### src/rtl/usb_cmd_stream_ctrl.sv
// usb_cmd_stream_ctrl: FX2 command-frame register decoder and upstream burst gate
module usb_cmd_stream_ctrl #(
  parameter int NUM_REGS = 4,
  parameter int BURST_WORDS = 256,
  parameter int USEDW_W = 10,
  parameter logic [15:0] SYNC_WORD = 16'hA55A
) (
  input  logic                        clk_24m,
  input  logic                        rst,
  input  logic                        dn_val,
  input  logic [15:0]                 dn_dat,
  output logic                        up_req,
  input  logic                        up_grant,
  input  logic                        up_fin,
  output logic [15:0]                 up_dat,
  input  logic [15:0]                 fifo_q,
  input  logic [USEDW_W-1:0]          fifo_rdusedw,
  output logic                        fifo_rdreq,
  output logic [32*(NUM_REGS-1)-1:0]  reg_flat,
  output logic                        stream_en,
  output logic [7:0]                  frame_err_cnt,
  output logic [15:0]                 seq_num
);
  localparam int IW = USEDW_W + 2;
  typedef enum logic [1:0] {S_IDLE, S_WAIT, S_BURST} state_t;
  state_t state_q, state_d;
  logic [1:0] wc_q, wc_d;
  logic [8:0] cmd_q, cmd_d;
  logic [15:0] dhi_q, dhi_d, dlo_q, dlo_d;
  logic [31:0] regs_q [NUM_REGS];
  logic [31:0] regs_d [NUM_REGS];
  logic [7:0] err_q, err_d;
  logic [15:0] seq_q, seq_d;
  logic up_req_q, up_req_d, hdr_act_q, hdr_act_d;
  logic [IW-1:0] idx_q, idx_d, hoff, pend;
  logic [15:0] sw;
  logic frame_end, do_wr, bad, clr, payload, seq_inc;
  always_comb begin
    sw = {dn_dat[7:0], dn_dat[15:8]};
    wc_d = dn_val ? (wc_q == 2'd3 ? 2'd3 : wc_q + 2'd1) : 2'd0;
    cmd_d = (dn_val && wc_q == 2'd0) ? {sw[15], sw[7:0]} : cmd_q;
    dhi_d = (dn_val && wc_q == 2'd1) ? sw : dhi_q;
    dlo_d = (dn_val && wc_q == 2'd2) ? sw : dlo_q;
    frame_end = !dn_val && wc_q != 2'd0;
    do_wr = frame_end && wc_q == 2'd3 && cmd_q[8] && cmd_q[7:0] < 8'(NUM_REGS);
    bad = frame_end && (wc_q != 2'd3 || (cmd_q[8] && cmd_q[7:0] >= 8'(NUM_REGS)));
    clr = do_wr && cmd_q[7:0] == 8'd0 && dlo_q[2];
    regs_d = regs_q;
    for (int i = 0; i < NUM_REGS; i++)
      if (do_wr && cmd_q[7:0] == 8'(i)) regs_d[i] = {dhi_q, dlo_q};
    regs_d[0][2] = 1'b0;
    err_d = clr ? 8'd0 : (bad && err_q != 8'hFF) ? err_q + 8'd1 : err_q;
    hoff = hdr_act_q ? IW'(2) : '0;
    pend = hoff + IW'(BURST_WORDS);
    payload = idx_q >= hoff && idx_q < pend;
    state_d = state_q;
    up_req_d = up_req_q;
    hdr_act_d = hdr_act_q;
    idx_d = idx_q;
    seq_inc = 1'b0;
    up_dat = fifo_q;
    fifo_rdreq = 1'b0;
    case (state_q)
      S_IDLE: state_d = regs_q[0][0] ? S_WAIT : S_IDLE;
      S_WAIT: begin
        if (!regs_q[0][0]) state_d = S_IDLE;
        else if (fifo_rdusedw >= USEDW_W'(BURST_WORDS)) begin
          state_d = S_BURST;
          up_req_d = 1'b1;
          idx_d = '0;
          hdr_act_d = regs_q[0][1];
        end
      end
      S_BURST: begin
        up_dat = (hdr_act_q && idx_q == '0) ? SYNC_WORD :
                 (hdr_act_q && idx_q == IW'(1)) ? seq_q :
                 payload ? fifo_q : 16'h0000;
        fifo_rdreq = payload && up_grant;
        if (up_grant && idx_q < pend) idx_d = idx_q + IW'(1);
        if (up_fin) begin
          up_req_d = 1'b0;
          seq_inc = 1'b1;
          state_d = S_IDLE;
        end
      end
      default: state_d = S_IDLE;
    endcase
    seq_d = clr ? 16'd0 : seq_inc ? seq_q + 16'd1 : seq_q;
  end
  always_ff @(posedge clk_24m) begin
    if (rst) begin
      state_q <= S_IDLE;
      wc_q <= '0;
      cmd_q <= '0;
      dhi_q <= '0;
      dlo_q <= '0;
      for (int i = 0; i < NUM_REGS; i++) regs_q[i] <= '0;
      err_q <= '0;
      seq_q <= '0;
      up_req_q <= 1'b0;
      hdr_act_q <= 1'b0;
      idx_q <= '0;
    end else begin
      state_q <= state_d;
      wc_q <= wc_d;
      cmd_q <= cmd_d;
      dhi_q <= dhi_d;
      dlo_q <= dlo_d;
      regs_q <= regs_d;
      err_q <= err_d;
      seq_q <= seq_d;
      up_req_q <= up_req_d;
      hdr_act_q <= hdr_act_d;
      idx_q <= idx_d;
    end
  end
  for (genvar k = 1; k < NUM_REGS; k++) begin : g_flat
    assign reg_flat[32*k-1 -: 32] = regs_q[k];
  end
  assign up_req = up_req_q;
  assign stream_en = regs_q[0][0];
  assign frame_err_cnt = err_q;
  assign seq_num = seq_q;
endmodule
### config.mk
export PLATFORM = ihp-sg13g2
export DESIGN_NAME = usb_cmd_stream_ctrl
export DESIGN_NICKNAME = d
export VERILOG_FILES = /design/src/rtl/usb_cmd_stream_ctrl.sv
export SDC_FILE = /design/constraint.sdc
export NUM_CORES = 1
export LEC_CHECK = 0
export CAP_MARGIN = 5
export CELL_PAD_IN_SITES_DETAIL_PLACEMENT = 1
export CELL_PAD_IN_SITES_GLOBAL_PLACEMENT = 1
export CORE_ASPECT_RATIO = 0.7
export CORE_MARGIN = 24
export CORE_UTILIZATION = 30
export DETAILED_ROUTE_END_ITERATION = 8
export DONT_BUFFER_PORTS = 1
export PLACE_DENSITY = 0.56
export SLEW_MARGIN = 20
export SYNTH_ARGS = -nofsm -noshare
export SYNTH_HDL_FRONTEND = slang
export SYNTH_SLANG_ARGS = --single-unit
export TNS_END_PERCENT = 100
### constraint.sdc
create_clock -name clk_24m -period 1.3 [get_ports clk_24m]
set_input_delay 0.195 -clock clk_24m [delete_from_list [all_inputs] [get_ports clk_24m]]
set_output_delay 0.195 -clock clk_24m [all_outputs]
set_load 0.02 [all_outputs]
# ---- Word level (Yosys, flattened, before mapping)
# Index checks and enable logic that the tools add are counted.
dict set report totals {
  reg_bits 181
  inputBits 47
  out_inout_bits 139
  elab_cells 97
}
dict set report op_classes {
  add_sub_neg 5
  n_lt_le_gt_ge 5
  n_eq_ne 16
  muxes 22
  bitwise_logic 1
  n_reduce_logical 34
}
# cell n
set op_table {}
lappend op_table {{two-way mux 16 bit} 4}
lappend op_table {{two-way mux 12 bit} 3}
lappend op_table {{case mux 12 bit (2 select lines)} 1}
lappend op_table {{logical AND 1 bit} 20}
lappend op_table {{adder 16 x 1 -> 16 bit, second input constant} 1}
lappend op_table {{== test 8 x 2 -> 1 bit, second input constant} 2}
lappend op_table {{adder 12 x 1 -> 12 bit, second input constant} 1}
lappend op_table {{== test 12 x 1 -> 1 bit, second input constant} 1}
lappend op_table {{greater-or-equal comparator 12 x 2 -> 1 bit} 1}
lappend op_table {{logical NOT 12 bit} 1}
lappend op_table {{< comparator 12 x 10 -> 1 bit} 1}
lappend op_table {{adder 2 x 9 -> 10 bit, second input constant} 1}
lappend op_table {{greater-or-equal comparator 10 x 9 -> 1 bit, second input constant} 1}
lappend op_table {{two-way mux 2 bit} 5}
lappend op_table {{!= test 2 bit, second input constant} 5}
lappend op_table {{adder 8 x 1 -> 8 bit, second input constant} 1}
lappend op_table {{== test 8 x 1 -> 1 bit, second input constant} 1}
lappend op_table {{greater-or-equal comparator 8 x 3 -> 1 bit, second input constant} 1}
lappend op_table {{logical NOT 8 bit} 1}
lappend op_table {{< comparator 8 x 3 -> 1 bit, second input constant} 1}
lappend op_table {{!= test 8 bit, second input constant} 1}
lappend op_table {{AND reduction 4 bit} 2}
lappend op_table {{two-way mux 1 bit} 7}
lappend op_table {{== test 2 bit, second input constant} 3}
lappend op_table {{13 further kinds} 17}

# ---- Logic depth before layout (Yosys ltp)
# Gate-level depths: netlist (run 1).
dict set report depth {
  word_depth 8
  mapped_depth 9
  ltp_nobuf 5
}

# ---- Least setup slack after synthesis (run 1)
# No wires, ideal clock.
dict set report synth_timing {
  path_type {register to output}
  start {register idx_q[1]}
  end {output up_dat[10]}
  arrival_ps 1148
  required_time_ps 1105
  path_slack_ps -43
  stages_incl_launch_ff 7
  path_buffers 1
  cell_sequence {dfrbpq_1 > nor4_2 > nand4_1 > xnor2_1 > a21oi_2 > buf_8 > o21ai_1}
}
dict set report synth_via {
  elab_chain_len 6
  elab_cells_between_ends 11
  classes_between {2 x order compare; 1 x eq/ne; 4 x mux; 4 x reduce/logical}
}
# item line_no
set synth_lines {}
lappend synth_lines {{start: declaration} 35} ;# logic [IW-1:0] idx_q, idx_d, hoff, pend;
lappend synth_lines {{start signal: assignment} 114} ;# idx_q <= idx_d;
lappend synth_lines {{greater-or-equal comparator 12 x 2 -> 1 bit or < comparator 12 x 10 -> 1 bit (tied branches)} 55} ;# payload = idx_q >= hoff && idx_q < pend;
lappend synth_lines {{logical AND 1 bit} 55}
lappend synth_lines {{two-way mux 16 bit} 77} ;# payload ? fifo_q : 16'h0000;
lappend synth_lines {{two-way mux 16 bit} 76} ;# (hdr_act_q && idx_q == IW'(1)) ? seq_q :
lappend synth_lines {{two-way mux 16 bit *} 75} ;# up_dat = (hdr_act_q && idx_q == '0) ? SYNC_WORD :
lappend synth_lines {{two-way mux 16 bit *} 63} ;# case (state_q)
lappend synth_lines {{end: declaration} 15} ;# output logic [15:0] up_dat,
# Every way passes the cells marked *; elsewhere a longest branch is shown, timed or not.

# ---- Worst setup path in the final report (run 1)
dict set report layout_timing {
  start {register idx_q[1]}
  end {output up_dat[7]}
}
# Same word-level chain as after synthesis.

==> metrics.md, run 1 <==
| Metric | Value |
|---|---|
| Status | finished, violations left |
| Failing checks | max-fanout violations, negative setup slack |
| Hold Path Class | in2reg |
| Slowest CP cell | dfrbpq_2 |
| Worst path bufs/invs | 2 |
| Largest net degree at the start of global routing | around 150 |
| Largest cells by area after synthesis | dfrbpq_1, nand2_1, buf_1 |
| Max transition margin | 0.882 |
| IO Count | between 150 and 200 |
| Finished Cell Area | about 0.022 mm^2 |
| Chip height | approximately 240 um |
| RSZ-0062 raised after global routing | true |
| Total Power | 15.7 mW |
| Clock Latency Late Sink | 0.29 ns |
| # Max-Cap Violations | 0 |
| Count leader, synth | nand2_1 |
| Crit path capture type | primary output |
| Vias in the first global route | approximately 7,400 |
| DRT Pass-1 Iters | 4 |
| Minimum clock period | ~1.6 ns |
| Average wire per standard cell | about 32 um |
| Post-synthesis cell area | around 0.016 mm^2 |
| Wire length on Metal4 | between 200 and 250 um |
| Tot GR Track Use | 0.0659 |
| Largest stage delay on the critical path | 0.18 ns |
| Final setup vio count | 90 |
| Initial Utilization | 0.304 |
| Layout fillers | between 3,000 and 4,000 |
| Worst EP required | roughly 1.1 ns |
| Max-slew violation count | 0 |
| Setup Skew | roughly 0.0059 ns |
| Routed via count | around 6,700 |
| Least-Margin Pin Slew | 0.295 ns |
| Post-Syn Area per Cell | ~16 um^2 |
| Tapcells | 0 |
| TritonCTS Buffers | 49 |
| Worst Path Arrival | between 1 and 1.5 ns |
| Max Used Layer | Metal4 |
| Final WS setup | -0.341 ns |
| Share of cells above drive strength 1 | 0.320 |
| Path type of the worst setup path | reg2out |
| Primary FF master, synth | dfrbpq_1 |
| Top cells by count, synth | nand2_1, dfrbpq_1, buf_1 |
| Core area | about 0.054 mm^2 |
| Antenna violations before repair | 0 |
| Nets | 1,300 |
| Metal2 WL | between 20,000 and 25,000 um |
| H-tree Lvls | 5 |
| Final hold vios | 0 |
| Clk slew on worst S/H paths | ~0.020 ns |
| Worst path cell trace | nor4_2, nand4_1, xnor2_1, a21oi_2, buf_1, o21ai_1, buf_4 |
| Crit start category | flop |
| Die Area | approximately 0.08 mm^2 |
| N_diodes | 0 |
| GPL Wtd Cong | between 0.5 and 0.6 |
| Placed cell area | approximately 0.018 mm^2 |
| Fin crit share | 1.26 |
| Clock root buffer | buf_16 |
| Syn-to-layout area delta | 34.9% |
| Die Wd | roughly 330 um |
| Max Buffers Root-to-Sink | 3 |
| Max Fclk | 0.609 GHz |
| Cells after synthesis | 999 |
| CTS tree | built |
| Via/cell ratio | around 5.3 |
| I/O Buffers | 0 |
| First-pass GRT wire length | a little under 60,000 um |
| DRC violations left | 0 |
| Largest area contributor in the netlist | dfrbpq_1 |
| Worst-path fanout max | 6 |
| Final ANT Viol Nets | 0 |
| PD cells | approximately 700 mW/mm^2 |
| Num rows | 51 |
| Post-synthesis sequential area ratio | 0.543 |
| Initial DRC count | around 270 |
| Metal3 WL post-DR | around 18,000 um |
| Max-fanout violation count | 1 |
| Total grt overflow | 0 |
| Yosys top cell area share | 0.543 |
| HPWL after DPL | ~29,000 um |
| Synth unique cells | 33 |
| Seq cells post-synth | 181 |
| CTS sink count | 181 |
| Synth Warn # | 1 |
| Total wire length | ~40,000 um |
| CP top delay family | simple AND/OR/NAND/NOR gates |
| R2r setup slk | -0.06 ns |
| Leakage | around 2000 nW |
| VDD IR max | roughly 0.037 V |
[cells by family after synthesis]
group	Yosys count	share of synthesized area
and+or+nand+nor	412	0.217
AOI/OAI and AO/OA	194	0.129
buffers and inverters	190	0.0919
DFF	181	0.543
xor gates and xnor gates	20	0.0178
muxes	1	0.00111
other	1	0.000444
[registers in the layout, indices dropped and copies added, names as in the netlist]
| name | flops |
|---|---|
| cmd_q | 9 |
| dhi_q | 16 |
| dlo_q | 16 |
| frame_err_cnt | 8 |
| hdr_act_q | 1 |
| idx_q | 12 |
| reg_flat | 96 |
| regs_q | 1 |
| seq_num | 16 |
| state_q | 2 |
| stream_en | 1 |
| up_req | 1 |
| wc_q | 2 |
[report_power, final]
group          internal (mW)  switching, mW  total, mW
registers               7.61         0.0411       7.65
clock network           5.48           2.20       7.69
logic                  0.132          0.190      0.322
total                   13.2           2.43       15.7
[repair_timing]
| action | CTS | global route |
|---|---|---|
| hold buffers | 19 | 2 |
| setup buffers | 20 | 30 |
| hold endpoints to repair | 36 | 2 |
| gates resized for setup | 39 | 184 |
| setup endpoints to repair | 92 | 143 |
| pin swaps | 39 | 104 |
[metal layers]
metal   global-route usage  vias to the layer above
Metal1                   -                     3671
Metal2               0.159                     2990
Metal3               0.110                       22
Metal4                   0                        0
Metal5                   0                        -
[stage by stage]
stage / std cells / setup WS [ns] / TNS [ns] / util / hold WS (ns)
after CTS: 1236 / -0.348 / -5.53 / 0.384 / 0.00146
after detailed placement: 1138 / -0.173 / -2.75 / 0.329 / 0.269
after global routing: 1262 / -0.507 / -21.96 / 0.410 / 0.0213
final: 1262 / -0.341 / -6.90 / 0.410 / 0.00860
after floorplan: 1179 / -0.00846 / -0.0219 / - / 0.254
after global placement: 1137 / -0.0557 / -1.29 / 0.328 / 0.270
[placed cells by master, fill, tap and decap left out, types with 16 or more instances in the layout]
| cell type | n |
|---|---|
| nand4_1 | 17 |
| a21oi_1 | 57 |
| o21ai_1 | 34 |
| nand3_1 | 18 |
| nor2_2 | 16 |
| inv_1 | 41 |
| buf_16 | 66 |
| nand2_2 | 129 |
| nand2_1 | 164 |
| a21oi_2 | 99 |
| tiehi | 181 |
| dlygate4sd3_1 | 21 |
| buf_2 | 25 |
| dfrbpq_1 | 175 |
| buf_8 | 37 |
| buf_1 | 71 |
[path summary, 6_finish.rpt]
kind,start,end,depth (start not counted)
max reg2reg,cmd_q[3]$_SDFFE_PP0P_,reg_flat[67]$_SDFFE_PP0P_,9
max,idx_q[1]$_SDFFE_PP0P_,up_dat[7],7
min reg2reg,idx_q[10]$_SDFFE_PP0P_,idx_q[10]$_SDFFE_PP0P_,1
min,rst,reg_flat[34]$_SDFFE_PP0P_,1
[area by class of cell]
class | count | area [um^2] | share of cell area
clock buffers | 49 | 2220 | 0.101
clock inverters | 11 | 59.9 | 0.00272
repair buffers | 183 | 2900 | 0.132
inverters | 30 | 163 | 0.00741
multi-input cells | 627 | 6510 | 0.295
flip-flops and latches | 181 | 8880 | 0.403
tie cells | 181 | 1310 | 0.0596
Power figures use the tool's default switching activity.
==> run 2: changes to the inputs <==
--- a/config.mk
+++ b/config.mk
@@ -6,14 +6,12 @@
 export NUM_CORES = 1
 export LEC_CHECK = 0
 export CAP_MARGIN = 5
-export CELL_PAD_IN_SITES_DETAIL_PLACEMENT = 1
-export CELL_PAD_IN_SITES_GLOBAL_PLACEMENT = 1
 export CORE_ASPECT_RATIO = 0.7
 export CORE_MARGIN = 24
 export CORE_UTILIZATION = 30
 export DETAILED_ROUTE_END_ITERATION = 8
 export DONT_BUFFER_PORTS = 1
-export PLACE_DENSITY = 0.56
+export PLACE_DENSITY = 0.47
 export SLEW_MARGIN = 20
 export SYNTH_ARGS = -nofsm -noshare
 export SYNTH_HDL_FRONTEND = slang
==> constraint.sdc (replaced) <==
create_clock -name clk_24m -period 1.8 [get_ports clk_24m]
set_input_delay 0.27 -clock clk_24m [delete_from_list [all_inputs] [get_ports clk_24m]]
set_output_delay 0.27 -clock clk_24m [all_outputs]
set_load 0.02 [all_outputs]
==> run 2 against run 1 <==
Net effect: the run ends with max-fanout violations unresolved; clock power fell by 28%; count of clock-buffer cells in the layout did not move; flip-flop and latch count did not move; sequential share of layout area rose by 6.0 points; largest power group unchanged; critical path type unchanged; utilization fell by 5.3 points; critical path depth fell by 1; non-clock buffer count fell by 117; setup slack improved by 0.38 ns; wire length fell by 10%; register-to-register slack improved by 0.28 ns; global-route usage fell by 0.62 points; die area did not move.
==> metrics.md, run 2 (same netlist as run 1, synthesis figures left out) <==
| Metric | Value |
|---|---|
| Via/cell ratio | ~5.5 |
| Clock power frac | 0.495 |
| Final setup vio count | 0 |
| Share of cells above drive strength 1 | 0.175 |
| H-tree Lvls | 5 |
| Routed via count | 6,294 |
| Reg power frac | 0.493 |
| Hold Path Class | in2reg |
| Clock root buffer | buf_16 |
| HPWL after DPL | ~27,000 um |
| Worst Path Arrival | ~1.5 ns |
| Total wire length | around 36,000 um |
| TritonCTS Buffers | 49 |
| Worst path bufs/invs | 1 |
| Max-fanout violation count | 1 |
| Int Power | about 9.5 mW |
| Hold slack final | approximately 0.089 ns |
| Max reg flops | between 90 and 100 |
| CTS tree | built |
| Tot GR Track Use | 0.0597 |
| DRC violations left | 0 |
| Worst EP required | between 1.5 and 2 ns |
| Sw power | 1.71 mW |
| Syn-to-layout area delta | 17.4% |
| Setup Skew | about 0.0047 ns |
| Tapcells | 0 |
| Antenna violations before repair | 0 |
| Vias in the first global route | roughly 6,600 |
| Switching share of power | 0.153 |
| Most frequent cells in the layout | nand2_1, tiehi, dfrbpq_1 |
| First-pass GRT wire length | roughly 52,000 um |
| Max Buffers Root-to-Sink | 3 |
| Clock Latency Late Sink | a little under 0.3 ns |
| I/O Buffers | 0 |
| Fin crit share | 0.978 |
| Status | finished, violations left |
| Die Wd | 327 um |
| Hold-fix buffers at CTS | 0 |
| VDD IR max | roughly 0.0074 V |
| Crit start category | flop |
| DRT Pass-1 Iters | 4 |
| Worst path cell trace | nor4_2, nand4_1, xnor2_1, a21oi_2, buf_8, o21ai_1 |
| Crit path capture type | primary output |
| Minimum clock period | roughly 1.8 ns |
| Largest stage delay on the critical path | approximately 0.25 ns |
| Nets | 1,183 |
| Path type of the worst setup path | reg2out |
| # Max-Cap Violations | 0 |
| Die Area | 0.0795 mm^2 |
| Leakage | about 2300 nW |
| Largest net degree at the start of global routing | roughly 150 |
| Comb power frac | 0.012 |
| Final ANT Viol Nets | 0 |
| Max transition margin | 0.800 |
| GPL Wtd Cong | between 0.5 and 0.6 |
| Slowest CP cell | o21ai_1 |
| CTS sink count | around 180 |
| PD cells | approximately 580 mW/mm^2 |
| Max-slew violation count | 0 |
| Average wire per standard cell | about 32 um |
| CP top delay family | compound AO/OA/AOI/OAI gates |
| Util after Layout | 0.357 |
| Worst-path fanout max | 8 |
| Num rows | 51 |
| Core area | 0.0538 mm^2 |
| N_diodes | 0 |
| Chip height | roughly 240 um |
| Total grt overflow | 0 |
| Most common cell after layout, fill and taps aside | nand2_1 |
| Clk slew on worst S/H paths | ~0.020 ns |
| Max Fclk | roughly 0.57 GHz |
| Failing checks | max-fanout violations |
| IO Count | approximately 190 |
| Final hold vios | 0 |
| Least-Margin Pin Slew | around 0.5 ns |
| Initial DRC count | around 290 |
| RSZ-0062 raised after global routing | true |
| Initial Utilization | 0.304 |
==> run 2: cell count changes in the layout (fill, tap and decap cells not counted), moves of 17 or more <==
cell	delta
a21oi_1	+37
a21oi_2	-37
buf_8	-33
dlygate4sd3_1	-21
buf_1	-22
nand2_1	+69
buf_16	-17
nand2_2	-69
==> run 2: power groups by stage <==
stage | Sequential (mW) | Clock (mW) | Combinational [mW]
after detailed placement | 5.57 | 0 | 0.130
after CTS | 5.52 | 5.62 | 0.130
after global routing | 5.53 | 5.81 | 0.155
final | 5.52 | 5.54 | 0.133
after floorplan | 5.55 | 0 | 0.151
after global placement | 5.57 | 0 | 0.129
==> run 2: area by class of cell <==
cell class | instances | area [um^2]
clock buffers | 49 | 2220
clock inverters | 11 | 59.9
fillers | 3410 | 34600
inverters | 30 | 163
multi-input cells | 627 | 5970
flip-flops and latches | 181 | 8870
tie cells | 181 | 1310
repair buffers | 66 | 579
==> run 2: final timing paths <==
check,start,to,slack [ns],cells past startpoint
setup / recovery,idx_q[2]$_SDFFE_PP0P_,up_dat[4],0.04,6
setup reg to reg,cmd_q[2]$_SDFFE_PP0P_,reg_flat[73]$_SDFFE_PP0P_,0.22,7
hold / removal,dn_val,wc_q[1]$_SDFF_PP0_,0.09,2
hold reg to reg,idx_q[11]$_SDFFE_PP0P_,idx_q[11]$_SDFFE_PP0P_,0.27,1
==> run 2: repair_timing <==
item                                    in CTS  in global routing
setup buffers                                2                  6
pin swaps                                    3                  7
cloned                                       0                  0
gates resized for setup                      1                  9
endpoints found under the setup margin      13                 17
==> run 2: stage by stage <==
| step | setup slack, ns | cells | power, mW | TNS [ns] | cell area, um^2 |
|---|---|---|---|---|---|
| after floorplan | 0.382 | 1179 | 5.70 | 0 | 17600 |
| after global placement | 0.180 | 1077 | 5.69 | 0 | 16800 |
| after detailed placement | 0.203 | 1077 | 5.70 | 0 | 16800 |
| after CTS | 0.000724 | 1139 | 11.3 | 0 | 19100 |
| after global routing | -0.0915 | 1145 | 11.5 | -1.14 | 19200 |
| final | 0.0398 | 1145 | 11.2 | 0 | 19200 |
==> run 2: routing by layer <==
metal | global-route usage | vias to the layer above | wire [um]
Metal3 | 0.103 | 47 | 17100
Metal2 | 0.139 | 2812 | 18900
Metal5 | 0 | - | 14
Metal4 | 0 | 2 | 127
Metal1 | - | 3433 | -
==> run 3: changes to the inputs <==
--- a/config.mk
+++ b/config.mk
@@ -12,6 +12,7 @@
 export DETAILED_ROUTE_END_ITERATION = 8
 export DONT_BUFFER_PORTS = 1
 export PLACE_DENSITY = 0.47
+export RECOVER_POWER = 50
 export SLEW_MARGIN = 20
 export SYNTH_ARGS = -nofsm -noshare
 export SYNTH_HDL_FRONTEND = slang
==> run 3 against run 2 <==
Net effect: the run still ends with max-fanout violations unresolved; largest cell class unchanged; utilization about the same; via count about the same; global-route usage did not move; total power about the same; final cell count unchanged; critical path type unchanged; worst hold slack about the same; count of clock-buffer cells in the layout unchanged; critical path depth is the same; final area about the same; largest power group unchanged; highest routed layer unchanged.
==> metrics.md, run 3 (same netlist as run 1, synthesis figures left out) <==
| Metric | Value |
|---|---|
| Comb power frac | 0.012 |
| Hold Path Class | in2reg |
| Clock root buffer | buf_16 |
| Leakage | approximately 2300 nW |
| Vias in the first global route | 6,610 |
| Dpl cells | 1,077 |
| # Max-Cap Violations | 0 |
| HPWL after DPL | between 20,000 and 30,000 um |
| Final ANT Viol Nets | 0 |
| Crit start category | flop |
| Register area | just under 0.009 mm^2 |
| Max reg flops | between 90 and 100 |
| Layout fillers | roughly 3,400 |
| VDD IR max | 0.00743 V |
| Status | finished, violations left |
| Most common cell after layout, fill and taps aside | nand2_1 |
| Die Wd | 327 um |
| Sw power | 1.71 mW |
| First-pass GRT wire length | 52,400 um |
| Switching share of power | 0.153 |
| Metal3 WL post-DR | ~17,000 um |
| Syn-to-layout area delta | 17.3% |
| Final hold vios | 0 |
| Clk slew on worst S/H paths | approximately 0.02 ns |
| Initial Utilization | 0.304 |
| Average wire per standard cell | between 30 and 40 um |
| Die Area | a little under 0.08 mm^2 |
| Footprint of the multi-input gates | 0.00596 mm^2 |
| CTS tree | built |
| Clock Latency Late Sink | about 0.29 ns |
| Chip height | 243 um |
| Minimum clock period | ~1.8 ns |
| Metal2 WL | between 15,000 and 20,000 um |
| Setup Skew | 0.00468 ns |
| Fin crit share | 0.978 |
| Largest stage delay on the critical path | roughly 0.25 ns |
| Worst EP required | between 1.5 and 2 ns |
| Pre-CTS setup slack | between 0.2 and 0.25 ns |
| Max transition margin | 0.801 |
| CTS sink count | around 180 |
| Final setup vio count | 0 |
| Share of cells above drive strength 1 | 0.174 |
| H-tree Lvls | 5 |
| Largest net degree at the start of global routing | roughly 150 |
| Worst path bufs/invs | 1 |
| Slowest CP cell | o21ai_1 |
| I/O Buffers | 0 |
| Max-slew violation count | 0 |
| Routed via count | 6,289 |
| Via/cell ratio | about 5.5 |
| TritonCTS Buffers | just under 50 |
| Max-fanout violation count | 1 |
| Crit path capture type | primary output |
| Tot GR Track Use | 0.0597 |
| Worst-path fanout max | 8 |
| Tapcells | 0 |
| GPL Wtd Cong | between 0.5 and 0.6 |
| DRT Pass-1 Iters | 4 |
| Int Power | around 9.5 mW |
| Core area | between 0.05 and 0.06 mm^2 |
| Failing checks | max-fanout violations |
| Total wire length | 36,100 um |
| N_diodes | 0 |
| Antenna violations before repair | 0 |
| PD cells | between 500 and 600 mW/mm^2 |
| Path type of the worst setup path | reg2out |
| CP top delay family | compound AO/OA/AOI/OAI gates |
| Most frequent cells in the layout | nand2_1, tiehi, dfrbpq_1 |
| Fin cells | roughly 1,100 |
| Final WS setup | 0.0398 ns |
| Clock power frac | 0.495 |
| Worst Path Arrival | 1.49 ns |
| Num rows | about 50 |
| RSZ-0062 raised after global routing | true |
| Max Used Layer | Metal5 |
| IO Count | 186 |
| Nets | approximately 1,200 |
| Reg power frac | 0.493 |
| Max Fclk | about 0.57 GHz |
| Max Buffers Root-to-Sink | 3 |
| Initial DRC count | between 200 and 300 |
| Wire length on Metal4 | approximately 130 um |
| Least-Margin Pin Slew | roughly 0.5 ns |
| DRC violations left | 0 |
| Total grt overflow | 0 |
| Worst path cell trace | nor4_2, nand4_1, xnor2_1, a21oi_2, buf_8, o21ai_1 |
==> run 3: metal layers <==
layer | up-vias | global-route usage
Metal3 | 45 | 0.103
Metal4 | 2 | 0
Metal5 | - | 0
Metal1 | 3433 | -
Metal2 | 2809 | 0.139
==> run 3: path summary, 6_finish.rpt <==
path	startpoint	to	depth (start not counted)	slack (ns)
worst min register to register	idx_q[11]$_SDFFE_PP0P_	idx_q[11]$_SDFFE_PP0P_	1	0.27
worst max register to register	cmd_q[2]$_SDFFE_PP0P_	reg_flat[73]$_SDFFE_PP0P_	7	0.22
worst max-delay path	idx_q[2]$_SDFFE_PP0P_	up_dat[4]	6	0.04
worst min-delay path	dn_val	wc_q[0]$_SDFF_PP0_	2	0.09
==> run 3: layout make-up <==
cell class | instances | share of cell area
Sequential cell | 181 | 0.463
Clock buffer | 49 | 0.116
Multi-Input combinational cell | 627 | 0.311
Tie cell | 181 | 0.0685
Timing Repair Buffer | 66 | 0.0302
Inverter | 30 | 0.00852
Clock inverter | 11 | 0.00312
==> run 3: timing repair <==
| item | in CTS | in global routing |
|---|---|---|
| endpoints found under the setup margin | 13 | 17 |
| hold buffers | 0 | 0 |
| gates resized for setup | 1 | 9 |
| setup buffers | 2 | 6 |
| pin swaps | 3 | 7 |
==> run 3: stage by stage <==
| step | util | hold slack, ns | TNS (ns) | power [mW] | area (um^2) |
|---|---|---|---|---|---|
| 4_1_cts | 0.355 | 0.0271 | 0 | 11.3 | 19100 |
| 3_5_place_dp | 0.312 | 0.267 | 0 | 5.70 | 16800 |
| 6_report | 0.357 | 0.0891 | 0 | 11.2 | 19200 |
| 3_3_place_gp | 0.312 | 0.265 | 0 | 5.69 | 16800 |
| 5_1_grt | 0.357 | 0.0590 | -1.14 | 11.5 | 19200 |
| 2_1_floorplan | - | 0.254 | 0 | 5.70 | 17600 |
==> run 3: worst register-to-register path: stages (launching register included) <==
cell and delay (ns):
dfrbpq_1 0.18, nor4_2 0.19, and3_1 0.29, nand4_1 0.27, buf_1 0.19, buf_1 0.18, nand2_1 0.09, a21oi_2 0.05
==> run 3: power by group through the flow <==
stage	clock network, mW	registers [mW]	logic [mW]
5_1_grt	5.81	5.53	0.155
2_1_floorplan	0	5.55	0.151
4_1_cts	5.62	5.52	0.130
3_3_place_gp	0	5.57	0.129
6_report	5.54	5.52	0.133
3_5_place_dp	0	5.57	0.130
